### config.mk
export PLATFORM = asap7
export DESIGN_NAME = div_sequencer
export DESIGN_NICKNAME = d
export VERILOG_FILES = /design/src/rtl/div_sequencer.sv
export SDC_FILE = /design/constraint.sdc
export NUM_CORES = 1
export LEC_CHECK = 0
export ABC_AREA = 1
export ABC_CLOCK_PERIOD_IN_PS = 305
export BUFFER_PORTS_ARGS = -buffer_cell BUFx2_ASAP7_75t_R
export CORE_UTILIZATION = 45
export CORNER = BC
export DETAILED_ROUTE_END_ITERATION = 10
export GPL_TIMING_DRIVEN = 0
export HOLD_SLACK_MARGIN = 5.0
export PLACE_DENSITY = 0.64
export SYNTH_ARGS = -nofsm -noshare
export SYNTH_HDL_FRONTEND = slang
export SYNTH_SLANG_ARGS = --single-unit
### constraint.sdc
# times in ps, capacitances in fF
create_clock -name clk -period 305 [get_ports clk]
set_input_delay 45.75 -clock clk [delete_from_list [all_inputs] [get_ports clk]]
set_output_delay 45.75 -clock clk [all_outputs]
set_load 1 [all_outputs]
### src/rtl/div_sequencer.sv
// Multi-cycle RV32M divide/remainder sequencer: radix-2 restoring division,
// one quotient bit per cycle, with early completion for divide-by-zero and signed overflow.
module div_sequencer #(
  parameter int XLEN = 32
) (
  input  logic            clk,
  input  logic            rst_n,
  input  logic            start,
  input  logic [2:0]      funct3,
  input  logic [XLEN-1:0] op_a,
  input  logic [XLEN-1:0] op_b,
  input  logic            flush,
  output logic            stall,
  output logic            busy,
  output logic            done,
  output logic [XLEN-1:0] result
);

  localparam int CW = $clog2(XLEN);
  localparam logic [XLEN-1:0] MIN_NEG = {1'b1, {(XLEN-1){1'b0}}};

  typedef enum logic [1:0] {IDLE, CALC, DONE} state_t;

  state_t          state_q, state_d;
  logic [CW-1:0]   cnt_q, cnt_d;
  logic [XLEN-1:0] quo_q, quo_d;
  logic [XLEN-1:0] rem_q, rem_d;
  logic [XLEN-1:0] dvs_q, dvs_d;
  logic [XLEN-1:0] result_q, result_d;
  logic            q_neg_q, q_neg_d;
  logic            r_neg_q, r_neg_d;
  logic            sel_rem_q, sel_rem_d;

  logic            accept;
  logic            is_signed;
  logic            a_neg, b_neg;
  logic [XLEN-1:0] a_mag, b_mag;
  logic            div_zero, overflow;
  logic [XLEN:0]   shifted, trial;
  logic [XLEN-1:0] q_final, r_final, final_res;

  always_comb begin
    accept    = (state_q == IDLE) && start && funct3[2] && !flush;
    is_signed = !funct3[0];
    a_neg     = is_signed && op_a[XLEN-1];
    b_neg     = is_signed && op_b[XLEN-1];
    a_mag     = a_neg ? ('0 - op_a) : op_a;
    b_mag     = b_neg ? ('0 - op_b) : op_b;
    div_zero  = (op_b == '0);
    overflow  = is_signed && (op_a == MIN_NEG) && (op_b == '1);
    // Partial remainder gets the dividend MSB; one extra bit keeps the borrow.
    shifted   = {rem_q, quo_q[XLEN-1]};
    trial     = shifted - {1'b0, dvs_q};
    q_final   = q_neg_q ? ('0 - quo_q) : quo_q;
    r_final   = r_neg_q ? ('0 - rem_q) : rem_q;
    final_res = sel_rem_q ? r_final : q_final;
  end

  always_comb begin
    state_d   = state_q;
    cnt_d     = cnt_q;
    quo_d     = quo_q;
    rem_d     = rem_q;
    dvs_d     = dvs_q;
    result_d  = result_q;
    q_neg_d   = q_neg_q;
    r_neg_d   = r_neg_q;
    sel_rem_d = sel_rem_q;
    stall     = 1'b0;
    done      = 1'b0;
    busy      = (state_q != IDLE);
    result    = result_q;

    case (state_q)
      IDLE: begin
        if (accept) begin
          stall     = 1'b1;
          sel_rem_d = funct3[1];
          cnt_d     = CW'(XLEN - 1);
          if (div_zero) begin
            quo_d   = '1;
            rem_d   = op_a;
            q_neg_d = 1'b0;
            r_neg_d = 1'b0;
            state_d = DONE;
          end else if (overflow) begin
            quo_d   = MIN_NEG;
            rem_d   = '0;
            q_neg_d = 1'b0;
            r_neg_d = 1'b0;
            state_d = DONE;
          end else begin
            quo_d   = a_mag;
            rem_d   = '0;
            dvs_d   = b_mag;
            q_neg_d = a_neg ^ b_neg;
            r_neg_d = a_neg;
            state_d = CALC;
          end
        end
      end
      CALC: begin
        if (flush) begin
          state_d = IDLE;
        end else begin
          stall = 1'b1;
          cnt_d = cnt_q - CW'(1);
          if (!trial[XLEN]) begin
            rem_d = trial[XLEN-1:0];
            quo_d = {quo_q[XLEN-2:0], 1'b1};
          end else begin
            rem_d = shifted[XLEN-1:0];
            quo_d = {quo_q[XLEN-2:0], 1'b0};
          end
          if (cnt_q == '0) state_d = DONE;
        end
      end
      DONE: begin
        state_d = IDLE;
        if (!flush) begin
          done     = 1'b1;
          result   = final_res;
          result_d = final_res;
        end
      end
      default: state_d = IDLE;
    endcase
  end

  always_ff @(posedge clk or negedge rst_n) begin
    if (!rst_n) begin
      state_q   <= IDLE;
      cnt_q     <= '0;
      quo_q     <= '0;
      rem_q     <= '0;
      dvs_q     <= '0;
      result_q  <= '0;
      q_neg_q   <= 1'b0;
      r_neg_q   <= 1'b0;
      sel_rem_q <= 1'b0;
    end else begin
      state_q   <= state_d;
      cnt_q     <= cnt_d;
      quo_q     <= quo_d;
      rem_q     <= rem_d;
      dvs_q     <= dvs_d;
      result_q  <= result_d;
      q_neg_q   <= q_neg_d;
      r_neg_q   <= r_neg_d;
      sel_rem_q <= sel_rem_d;
    end
  end

endmodule

# After elaboration in Yosys (flattened, before gate mapping)
# Cells that the tools add are included.
word_totals:
  in_bits: 71
  ff_bits: 138
  word_cells: 78
  output_inout_bits: 35
classes:
  n_reduce_logical: 18
  n_eq_ne: 7
  n_bitwise: 3
  n_addsub: 6
  muxes: 35
ops:
  columns: ["cell", "n"]
  rows:
  - ["$mux 32", 15]
  - ["$pmux 32 s2", 2]
  - ["$sub 1x32->32 const A", 4]
  - ["$eq 32x32->1 const B", 2]
  - ["$sub 33x32->33", 1]
  - ["$logic_not 32->1", 1]
  - ["$mux 2", 5]
  - ["$mux 5", 2]
  - ["$pmux 5 s2", 1]
  - ["$mux 1", 8]
  - ["$logic_and 1x1->1", 7]
  - ["$logic_not 5->1", 1]
  - ["$sub 5x1->5 const B", 1]
  - ["$ne 2x2->1 const B", 2]
  - ["$pmux 2 s2", 1]
  - ["$reduce_and 2->1", 2]
  - ["$reduce_and 4->1", 1]
  - ["$reduce_bool 2->1", 2]
  - ["$ne 3x3->1 const B", 1]
  - ["$reduce_and 3->1", 1]
  - ["$eq 2x1->1 const B", 1]
  - ["$eq 2x2->1 const B", 1]
  - ["$logic_not 1->1", 2]
  - ["$logic_not 2->1", 1]
  - ["3 further kinds", 4]

# Depth between registers and ports, before layout
# Gate-level depths: netlist (run 1).
depth:
  depth_word: 7
  mapped_depth: 17
  ltp_nobuf: 14

# Least setup slack after synthesis (run 1)
# No wires, ideal clock.
synth_timing:
  path_type: "register -> register"
  start: "register quo_q[31]"
  end: "register rem_q[11]"
  arrival_time_ps: 291.2
  setup_time_ps: 14.9
  required_ps: 290.1
  slack_ps: -1.2
  stages_incl_launch_ff: 17
  n_path_buf: 3
  period_less_slack_ps: 306.2
  cell_sequence: "DFFASRHQNx1 BUFx2 INVx1 NOR2x1 FAx1 OAI21x1 AOI21x1 NAND2x1 AOI21x1 OAI21x1 NAND3x2 NAND2x2 BUFx12f BUFx12f AOI21x1 NAND2x1 AOI21x1"
synth_between:
  elab_chain_len: 4
synth_rtl:
  columns: ["element", "line_no", "rtl"]
  rows:
  - ["start: declaration", "26", "logic [XLEN-1:0] quo_q, quo_d;"]
  - ["start signal: assignment", "144", "quo_q <= quo_d;"]
  - ["$sub 33x32->33", "53", "trial = shifted - {1'b0, dvs_q};"]
  - ["$mux 32", "108", "if (!trial[XLEN]) begin"]
  - ["$mux 32", "103", "if (flush) begin"]
  - ["$pmux 32 s2", "74", "case (state_q)"]
  - ["end signal: assignment", "145", "rem_q <= rem_d;"]
  - ["end: declaration", "27", "logic [XLEN-1:0] rem_q, rem_d;"]
# Every way passes these cells. The select of a mux whose other input is x is not followed.
# A chain may end at the register's enable or synchronous reset.

# Worst setup path after layout (run 1)
layout_timing:
  start: "register rem_q[1]"
  end: "output result[29]"
layout_between:
  elab_chain_len: 5
layout_rtl:
  columns: ["element", "line_no", "rtl"]
  rows:
  - ["$sub 1x32->32", "55", "r_final = r_neg_q ? ('0 - rem_q) : rem_q;"]
  - ["$mux 32", "55", null]
  - ["$mux 32", "56", "final_res = sel_rem_q ? r_final : q_final;"]
  - ["$mux 32", "120", "if (!flush) begin"]
  - ["$mux 32", "74", null]
  - ["end: declaration", "16", "output logic [XLEN-1:0] result"]
# Every way passes these cells.

==> results.toml, run 1 <==
[clocking]
cts_htree_levels = 4
clkLatencyLatePin_ps = 65
cts_tree = "built"
clock-root-buffer = "BUFx8"
clockBufferDepth = 2
clk_pin_slew_ps = 11
clock_sink_count = 138
cts_buffers = 17

[sta]
maxSlewViolCount = 0
fin_skew_ps = 8.14
timing.final.crit_share_pct = 113
finalSetupViolCount = 25
maxSlewHeadroom_pct = 60.7
rsz0062_at_grt = "true"
max_freq_mhz = 2900
worst_slack_ps = -40.0
hold_violations = 0
min_period_ps = 345
tightest_slew_ps = 126

[critical_path]
rr_worst_depth = 15
crit_family = "simple AND/OR/NAND/NOR gates"
path_depth = 12
endpoint = "result[29]"
crit_start = "rem_q[1]$_DFFE_PN0P_"
r2r-end = "rem_q[27]$_DFFE_PN0P_"
critical_path.cell_chain = "AND2x4 -> AND3x4 -> NAND2x2 -> NOR2x2 -> AND2x4 -> AOI21x1 -> NOR2x1 -> BUFx3 -> OAI21x1 -> AO21x1 -> AOI21x1 -> BUFx3"
cp-end-kind = "output pin"
r2r-start = "rem_q[6]$_DFFE_PN0P_"
regToRegSetupSlack_ps = 8
required_ps = 259
worst_setup_path_start_kind = "flop"
crit_fanout = 5
cpMaxStageDelayCell = "DFFASRHQNx1"
cp_slowest_stage_delay_ps = 49
crit_type = "reg2out"
cp.buffers_inverters = 2
arrival_ps = 299

[power]
seqPwrFrac_pct = 17.2
vdd_ir_drop_max_v = 0.00853
power_frac_comb_pct = 67.7
power.density_mw_per_mm2 = 23900
cellInternalPower_w = 0.00345
switching_share_pct = 47.3
clkPwrFrac_pct = 15.0
power_switching_w = 0.00309
p_leak_nw = 162

[synthesis]
yosys.area.top_type = "DFFASRHQNx1"
netlist_area_um2 = 228
synth.top_cell.area_share_pct = 22.9
yosysWarnings = 1
synth_cells = 1934
avgSynthCellArea_um2 = 0.118
ys_ff_latch = 138
yosysSeqAreaShare_pct = 22.9
synth_cell_types = 38
synthTopCellsByArea = "DFFASRHQNx1, AOI21x1, NAND2x1, NOR2x1, XOR2x2"

[layout]
syn2layout_area_growth_pct = 19.8
diodes = 0
finalNonFillerCells = 2515
layout_commonest_cell = "NAND2x1"
fin_area_um2 = 273
layout_common_cells = "NAND2x1, AOI21x1, NOR2x1"
nets = 2408
drive_gt1_share_pct = 31.6

[min_path]
min_path_type = "in2reg"

[routing]
ant_nets = 0
num_vias = 18400
first_iter_violations = 231
wire_per_inst_um = 2.52
drc = 0
routed_via_density = 7.33
routed_wirelength_um = 6330
drt_pass1_iterations = 4

[global_routing]
grt_max_degree = 54
grt_pass1_vias = 16400
grt-ovfl-total = 0
track_usage_pct = 12.7
grt_pass1_wl_um = 9450

[floorplanning]
die_w_um = 24.5
dieArea_um2 = 601
io-pin-count = 106
initial_core_util_pct = 45.4
die_y_um = 24.5
rows = 83
core-area_um2 = 503

[placement]
place_inst = 2344
port-buffer-count = 105
hpwl_um = 5140
place.gp.congestion = 0.601
placed_cell_area_um2 = 248

[status]
violations = "setup timing"
status = "finished, violations left"

[job]
maxCapViolCount = 0
worst register-to-register path: stages (launching register included):
cell and delay, ps:
DFFASRHQNx1 46, BUFx6f 17, BUFx3 20, XNOR2x2 32, NAND2x1 14, NOR2x1 13, NAND2x1 12, AOI21x1 13
OAI21x1 22, BUFx6f 17, NAND3x2 8, NAND2x2 19, BUFx4f 24, AOI21x1 10, NAND2x1 13, AOI21x1 8
flip-flops by register name, indices dropped and copies added, names as in the netlist, 2 cells and up:
name	count
state_q	2
rem_q	32
dvs_q	32
cnt_q	5
quo_q	32
result_q	32
cell type report:
class	count	area (um2)
multi-input combinational	1464	160
clock buffer	18	5.54
sequential	138	52.3
clock inverter	14	3.76
inverter	221	9.96
fill	2745	230
buffer	108	10.1
timing repair buffer	248	20.9
tie	138	6.04
tap	166	4.84
power by group through the flow:
stage / sequential, W / clock, W / combinational (W)
floorplan: 0.00112 / 0 / 0.00345
global placement: 0.00116 / 0 / 0.00396
detailed placement: 0.00115 / 0 / 0.00398
CTS: 0.00113 / 0.000984 / 0.00422
global route: 0.00114 / 0.00102 / 0.00460
finish: 0.00113 / 0.000982 / 0.00443
logic make-up (layout without fill, tap and decap cells):
group                      count (synthesis)  in the layout  share of synthesized area (%)
DFF                                      138            138                           22.9
xor gates and xnor gates                 145            145                           10.2
buffers and inverters                    331            609                           8.34
AOI/OAI and AO/OA                        558            558                           27.5
and+or+nand+nor                          760            760                           31.0
other                                      1            138                         0.0192
adders and majority gates                  1              1                         0.0894
worst min path at each step:
stage	from	end	slack [ps]	cells after the start
4_1_cts	op_a[10]	rem_q[10]$_DFFE_PN0P_	5	3
6_report	op_a[16]	rem_q[16]$_DFFE_PN0P_	7	3
3_3_place_gp	result_q[6]$_DFF_PN0_	result_q[6]$_DFF_PN0_	37	1
3_5_place_dp	result_q[6]$_DFF_PN0_	result_q[6]$_DFF_PN0_	37	1
5_1_grt	op_b[29]	dvs_q[29]$_DFFE_PN0P_	6	3
2_1_floorplan	rst_n	cnt_q[0]$_DFFE_PN0P_	29	0
stage by stage:
step / power [W] / setup TNS, ps / setup WS [ps] / hold WS [ps] / util [%]
6_report: 0.00654 / -638 / -40.0 / 6.97 / 54.3
5_1_grt: 0.00675 / -834 / -49.0 / 5.51 / 54.3
4_1_cts: 0.00633 / -703 / -44.3 / 5.06 / 53.1
3_5_place_dp: 0.00513 / -1670 / -35.1 / 36.6 / 49.2
3_3_place_gp: 0.00512 / -1468 / -33.7 / 36.7 / 49.0
2_1_floorplan: 0.00457 / 0 / 0.808 / 28.8 / -
cells in the mapped netlist (all sizes together):
cell / instances
AND2: 99
AND3: 63
AND4: 35
AO21: 105
AO22: 1
AOI21: 239
AOI22: 10
BUF: 110
DFFASRHQN: 138
FA: 1
INV: 221
NAND2: 277
NAND3: 21
NOR2: 230
NOR3: 6
OA21: 26
OA211: 1
OA22: 1
OAI21: 151
OAI22: 24
OR2: 8
OR3: 4
OR4: 15
OR5: 2
TIEHI: 1
XNOR2: 33
XOR2: 112
metal layers:
metal,vias up,wire length [um],share of wire (%),GRT usage (%)
M1,6935,-,-,-
M2,10300,2450,39,30.6
M3,1081,3160,50,26.0
M4,79,629,9.9,3.09
M5,0,91,1.4,2.08
M6,0,0,0,0
M7,-,0,0,0
what timing repair did:
item                                    CTS  global route
endpoints found under the hold margin    52             7
setup buffers                            55            46
endpoints found under the setup margin   61            61
resized for setup                        96            47
pin swaps                                67            63
gates cloned                              0             2
hold buffers                             32             6
No activity file was read; power rests on OpenSTA's default activity.
==> run 2, diff against run 1 <==
--- a/config.mk
+++ b/config.mk
@@ -14,6 +14,7 @@
 export GPL_TIMING_DRIVEN = 0
 export HOLD_SLACK_MARGIN = 5.0
 export PLACE_DENSITY = 0.64
+export SETUP_SLACK_MARGIN = 15.0
 export SYNTH_ARGS = -nofsm -noshare
 export SYNTH_HDL_FRONTEND = slang
 export SYNTH_SLANG_ARGS = --single-unit
==> results.toml, run 2 (synthesized netlist as in run 1, its figures left out) <==
[sta]
max_freq_mhz = 2890
tightest_slew_ps = 131
timing.final.crit_share_pct = 113
min_period_ps = 346
fin_skew_ps = 12.5
worst_slack_ps = -40.5
maxSlewHeadroom_pct = 59.1
maxSlewViolCount = 0
finalSetupViolCount = 26
hold_violations = 0
rsz0062_at_grt = "true"

[critical_path]
crit_type = "reg2out"
crit_fanout = 4
arrival_ps = 300
cp-end-kind = "output pin"
worst_setup_path_start_kind = "flop"
required_ps = 259

[global_routing]
track_usage_pct = 13.0
grt_max_degree = 52
grt-ovfl-total = 0
grt_pass1_wl_um = 9610
grt_pass1_vias = 16600

[power]
power_frac_comb_pct = 69.2
cellInternalPower_w = 0.00362
p_leak_nw = 170
seqPwrFrac_pct = 16.5
power.density_mw_per_mm2 = 24400
switching_share_pct = 46.6
power_switching_w = 0.00315
clkPwrFrac_pct = 14.3
vdd_ir_drop_max_v = 0.00749

[routing]
first_iter_violations = 340
num_vias = 18600
drt_pass1_iterations = 4
routed_wirelength_um = 6450
wire_per_inst_um = 2.54
routed_via_density = 7.33
ant_nets = 0
drc = 0

[min_path]
min_path_type = "in2reg"

[floorplanning]
die_y_um = 24.5
io-pin-count = 106
dieArea_um2 = 601
core-area_um2 = 503
die_w_um = 24.5
rows = 83
initial_core_util_pct = 45.4

[clocking]
cts_htree_levels = 4
clkLatencyLatePin_ps = 68
clock-root-buffer = "BUFx8"
cts_buffers = 17
clockBufferDepth = 2
cts_tree = "built"
clk_pin_slew_ps = 11
clock_sink_count = 138

[layout]
layout_common_cells = "AOI21x1, NAND2x1, NOR2x1"
drive_gt1_share_pct = 34.1
utilization_pct = 55.2
syn2layout_area_growth_pct = 21.7
diodes = 0
nets = 2435
layout_commonest_cell = "AOI21x1"
finalNonFillerCells = 2542

[placement]
place.gp.congestion = 0.609
pre_cts_ws_ps = -27.4
hpwl_um = 5240
port-buffer-count = 105
place_inst = 2344

[status]
violations = "setup timing"
status = "finished, violations left"

[job]
maxCapViolCount = 0
run 2: cell count changes in the layout (fill, tap and decap cells not counted), moves of 3 or more:
cell | before | now
BUFx3 | 148 | 172
NOR2x1 | 214 | 206
BUFx12f | 2 | 7
CKINVDCx6p67 | 6 | 0
NOR2x2 | 16 | 24
BUFx4f | 10 | 5
CKINVDCx5p33 | 3 | 0
NAND2x1 | 254 | 225
INVx3 | 3 | 6
BUFx12 | 1 | 4
INVx5 | 3 | 7
BUFx6f | 22 | 35
NAND2x2 | 23 | 52
BUFx2 | 172 | 163
run 2: cell type report:
cell class | instances | area, um2
Clock buffer | 22 | 6.31
Clock inverter | 10 | 0.948
Sequential cell | 138 | 52.3
Tie cell | 138 | 6.04
Inverter | 221 | 9.99
Buffer | 110 | 10.8
Multi-Input combinational cell | 1464 | 163
Tap cell | 166 | 4.84
Timing Repair Buffer | 273 | 24.2
Fill cell | 2765 | 225
run 2: repair_timing:
action / CTS / global route
hold buffers: 37 / 1
hold endpoints to repair: 53 / 1
pin swaps: 81 / 66
setup buffers: 91 / 33
cloned: 4 / 0
gates resized for setup: 176 / 41
setup endpoints to repair: 66 / 70
run 2: critical path, stage by stage (launching register included):
cell,delay [ps]
DFFASRHQNx1,45
BUFx6f,17
AND2x4,14
AND3x4,19
BUFx6f,14
NAND2x2,10
NOR2x2,13
AND2x4,19
NAND2x2,8
XOR2x2,24
AO21x1,15
AOI21x1,10
AOI21x1,13
BUFx3,14
run 2: final timing paths:
| kind | start | cells after the start | slack, ps | endpoint |
|---|---|---|---|---|
| setup / recovery | rem_q[1]$_DFFE_PN0P_ | 13 | -41 | result[30] |
| hold / removal | op_a[15] | 3 | 8 | rem_q[15]$_DFFE_PN0P_ |
| setup reg to reg | rem_q[25]$_DFFE_PN0P_ | 16 | 11 | rem_q[18]$_DFFE_PN0P_ |
| hold reg to reg | result_q[6]$_DFF_PN0_ | 1 | 37 | result_q[6]$_DFF_PN0_ |
| max in group asynchronous | rst_n | 5 | 167 | dvs_q[10]$_DFFE_PN0P_ |
| min in group asynchronous | rst_n | 3 | 15 | result_q[13]$_DFF_PN0_ |
run 2: power groups by stage:
stage               registers, W  clock network, W  logic (W)
floorplan                0.00112                 0    0.00346
global placement         0.00116                 0    0.00396
detailed placement       0.00116                 0    0.00399
CTS                      0.00111          0.000981    0.00453
global route             0.00113           0.00100    0.00485
finish                   0.00111          0.000970    0.00469
run 2: per-stage QoR:
| stage | power [W] | hold WS (ps) | instance area, um2 | setup TNS, ps |
|---|---|---|---|---|
| global placement | 0.00511 | 36.5 | 247 | -1236 |
| CTS | 0.00662 | 5.19 | 273 | -652 |
| global route | 0.00698 | 5.20 | 278 | -984 |
| finish | 0.00677 | 8.36 | 278 | -733 |
| floorplan | 0.00459 | 28.8 | 235 | 0 |
| detailed placement | 0.00515 | 36.9 | 248 | -1362 |
run 2: routing by layer:
| metal | wire, um | vias up | GRT usage [%] |
|---|---|---|---|
| M4 | 679 | 93 | 2.94 |
| M1 | - | 6989 | - |
| M2 | 2390 | 10500 | 30.5 |
| M5 | 106 | 0 | 2.17 |
| M7 | 0 | - | 0 |
| M3 | 3270 | 1071 | 27.2 |
| M6 | 0 | 0 | 0 |
==> run 3, diff against run 2 <==
--- a/config.mk
+++ b/config.mk
@@ -6,14 +6,14 @@
 export NUM_CORES = 1
 export LEC_CHECK = 0
 export ABC_AREA = 1
-export ABC_CLOCK_PERIOD_IN_PS = 305
+export ABC_CLOCK_PERIOD_IN_PS = 385
 export BUFFER_PORTS_ARGS = -buffer_cell BUFx2_ASAP7_75t_R
 export CORE_UTILIZATION = 45
 export CORNER = BC
 export DETAILED_ROUTE_END_ITERATION = 10
 export GPL_TIMING_DRIVEN = 0
 export HOLD_SLACK_MARGIN = 5.0
-export PLACE_DENSITY = 0.64
+export PLACE_DENSITY = 0.62
 export SETUP_SLACK_MARGIN = 15.0
 export SYNTH_ARGS = -nofsm -noshare
 export SYNTH_HDL_FRONTEND = slang
==> constraint.sdc (replaced) <==
# times in ps, capacitances in fF
create_clock -name clk -period 385 [get_ports clk]
set_input_delay 57.75 -clock clk [delete_from_list [all_inputs] [get_ports clk]]
set_output_delay 57.75 -clock clk [all_outputs]
set_load 1 [all_outputs]
==> results.toml, run 3 (synthesized netlist as in run 1, its figures left out) <==
[power]
switching_share_pct = 47.4
clkPwrFrac_pct = 15.9
seqPwrFrac_pct = 18.3
vdd_ir_drop_max_v = 0.00729
power_frac_comb_pct = 65.8
totalPowerFinal_w = 0.00490
cellInternalPower_w = 0.00258
p_leak_nw = 149
power.density_mw_per_mm2 = 18900
power_switching_w = 0.00233

[layout]
layout_common_cells = "NAND2x1, AOI21x1, NOR2x1"
layout_commonest_cell = "NAND2x1"
diodes = 0
finalNonFillerCells = 2406
syn2layout_area_growth_pct = 13.4
fillCellCount = 2766
utilization_pct = 51.4
drive_gt1_share_pct = 26.8
nets = 2299
fin_area_um2 = 259

[sta]
max_freq_mhz = 2760
maxSlewViolCount = 0
rsz0062_at_grt = "false"
finalSetupViolCount = 0
tightest_slew_ps = 146
finalSetupTns_ps = 0
min_period_ps = 362
hold_violations = 0
timing.final.crit_share_pct = 94.0
fin_skew_ps = 17.7
maxSlewHeadroom_pct = 54.2

[global_routing]
grt-ovfl-total = 0
grt_pass1_wl_um = 9170
track_usage_pct = 12.4
grt_max_degree = 55
grt_pass1_vias = 15900

[critical_path]
cp-end-kind = "output pin"
cpMaxStageDelayCell = "DFFASRHQNx1"
crit_type = "reg2out"
cp_slowest_stage_delay_ps = 51
crit_fanout = 4
worst_setup_path_start_kind = "flop"
required_ps = 327
critical_path.cell_chain = "BUFx6f -> AND2x4 -> AND3x4 -> NAND2x2 -> NOR2x2 -> BUFx6f -> AND3x1 -> XOR2x2 -> AO21x1 -> AOI21x1 -> AOI21x1 -> BUFx2"
arrival_ps = 304

[floorplanning]
dieArea_um2 = 601
rows = 83
initial_core_util_pct = 45.4
die_y_um = 24.5
core-area_um2 = 503
die_w_um = 24.5
io-pin-count = 106

[routing]
routed_via_density = 7.42
wl_m2_um = 2480
wire_per_inst_um = 2.57
routed_wirelength_um = 6180
first_iter_violations = 300
ant_nets = 0
highest_layer = "M5"
dr_wl_m4_um = 613
dr_wl_m3_um = 3020
drc = 0
num_vias = 17900
drt_pass1_iterations = 3

[placement]
hpwl_um = 5120
port-buffer-count = 105
placed_cell_area_um2 = 247
place_inst = 2344
place.gp.congestion = 0.608

[clocking]
cts_htree_levels = 4
clk_pin_slew_ps = 10
clkLatencyLatePin_ps = 72
clock_sink_count = 138
clock-root-buffer = "BUFx8"
clockBufferDepth = 2
cts_buffers = 17
cts_tree = "built"

[status]
status = "finished, final reports clean"

[job]
maxCapViolCount = 0

[min_path]
min_path_type = "in2async"
run 3: cell count changes in the layout (fill, tap and decap cells not counted), sizes merged:
cell	delta
INV	-1
BUF	-136
CKINVDC	+1
run 3: critical path: cells and delay by family (launching register included):
| kind | cells | cell delay [ps] |
|---|---|---|
| xor+xnor | 1 | 20 |
| buf+inv | 3 | 50 |
| simple gates | 5 | 79 |
| compound gates | 3 | 42 |
| flops | 1 | 51 |
run 3: worst paths after layout:
| kind | startpoint | end | slack, ps | depth (start not counted) |
|---|---|---|---|---|
| max in group asynchronous | rst_n | dvs_q[16]$_DFFE_PN0P_ | 277 | 3 |
| worst min-delay path | rst_n | quo_q[6]$_DFFE_PN0P_ | 10 | 2 |
| worst max-delay path | rem_q[0]$_DFFE_PN0P_ | result[21] | 23 | 12 |
| worst min register to register | result_q[3]$_DFF_PN0_ | result_q[3]$_DFF_PN0_ | 38 | 1 |
| worst max register to register | quo_q[31]$_DFFE_PN0P_ | rem_q[17]$_DFFE_PN0P_ | 44 | 15 |
| min in group clk | op_a[30] | rem_q[30]$_DFFE_PN0P_ | 10 | 3 |
run 3: final cells by class:
| class | count | area [um2] | area share [%] |
|---|---|---|---|
| tap | 166 | 4.84 | 1.87 |
| inverter | 221 | 9.75 | 3.77 |
| buffer | 110 | 9.52 | 3.68 |
| tie | 138 | 6.04 | 2.33 |
| clock inverter | 10 | 1.15 | 0.445 |
| multi-input combinational | 1464 | 158 | 61.0 |
| timing repair buffer | 137 | 10.9 | 4.22 |
| sequential | 138 | 52.3 | 20.2 |
| clock buffer | 22 | 6.31 | 2.44 |
run 3: through the flow:
step           setup WS [ps]  hold slack (ps)
6_report                22.9             9.67
5_1_grt                 14.9             5.87
4_1_cts                 15.0             8.34
3_5_place_dp            31.5             36.5
3_3_place_gp            32.5             36.6
2_1_floorplan           76.4             36.9
run 3: power groups by stage:
stage	clock network, W	registers [W]	logic (W)
final	0.000781	0.000898	0.00323
after global routing	0.000810	0.000906	0.00335
after CTS	0.000785	0.000898	0.00318
after detailed placement	0	0.000912	0.00315
after global placement	0	0.000915	0.00312
after floorplan	0	0.000887	0.00274
run 3: per-layer routing:
layer | up-vias | global-route usage (%)
M1 | 6719 | -
M2 | 10100 | 30.0
M3 | 971 | 24.9
M4 | 64 | 3.50
M5 | 0 | 1.99
M6 | 0 | 0
M7 | - | 0
run 3: timing repair:
item,in CTS,in global routing
pin swaps,8,15
setup endpoints to repair,19,24
setup buffers,12,12
resized for setup,15,18
hold buffers,2,4
endpoints found under the hold margin,10,3
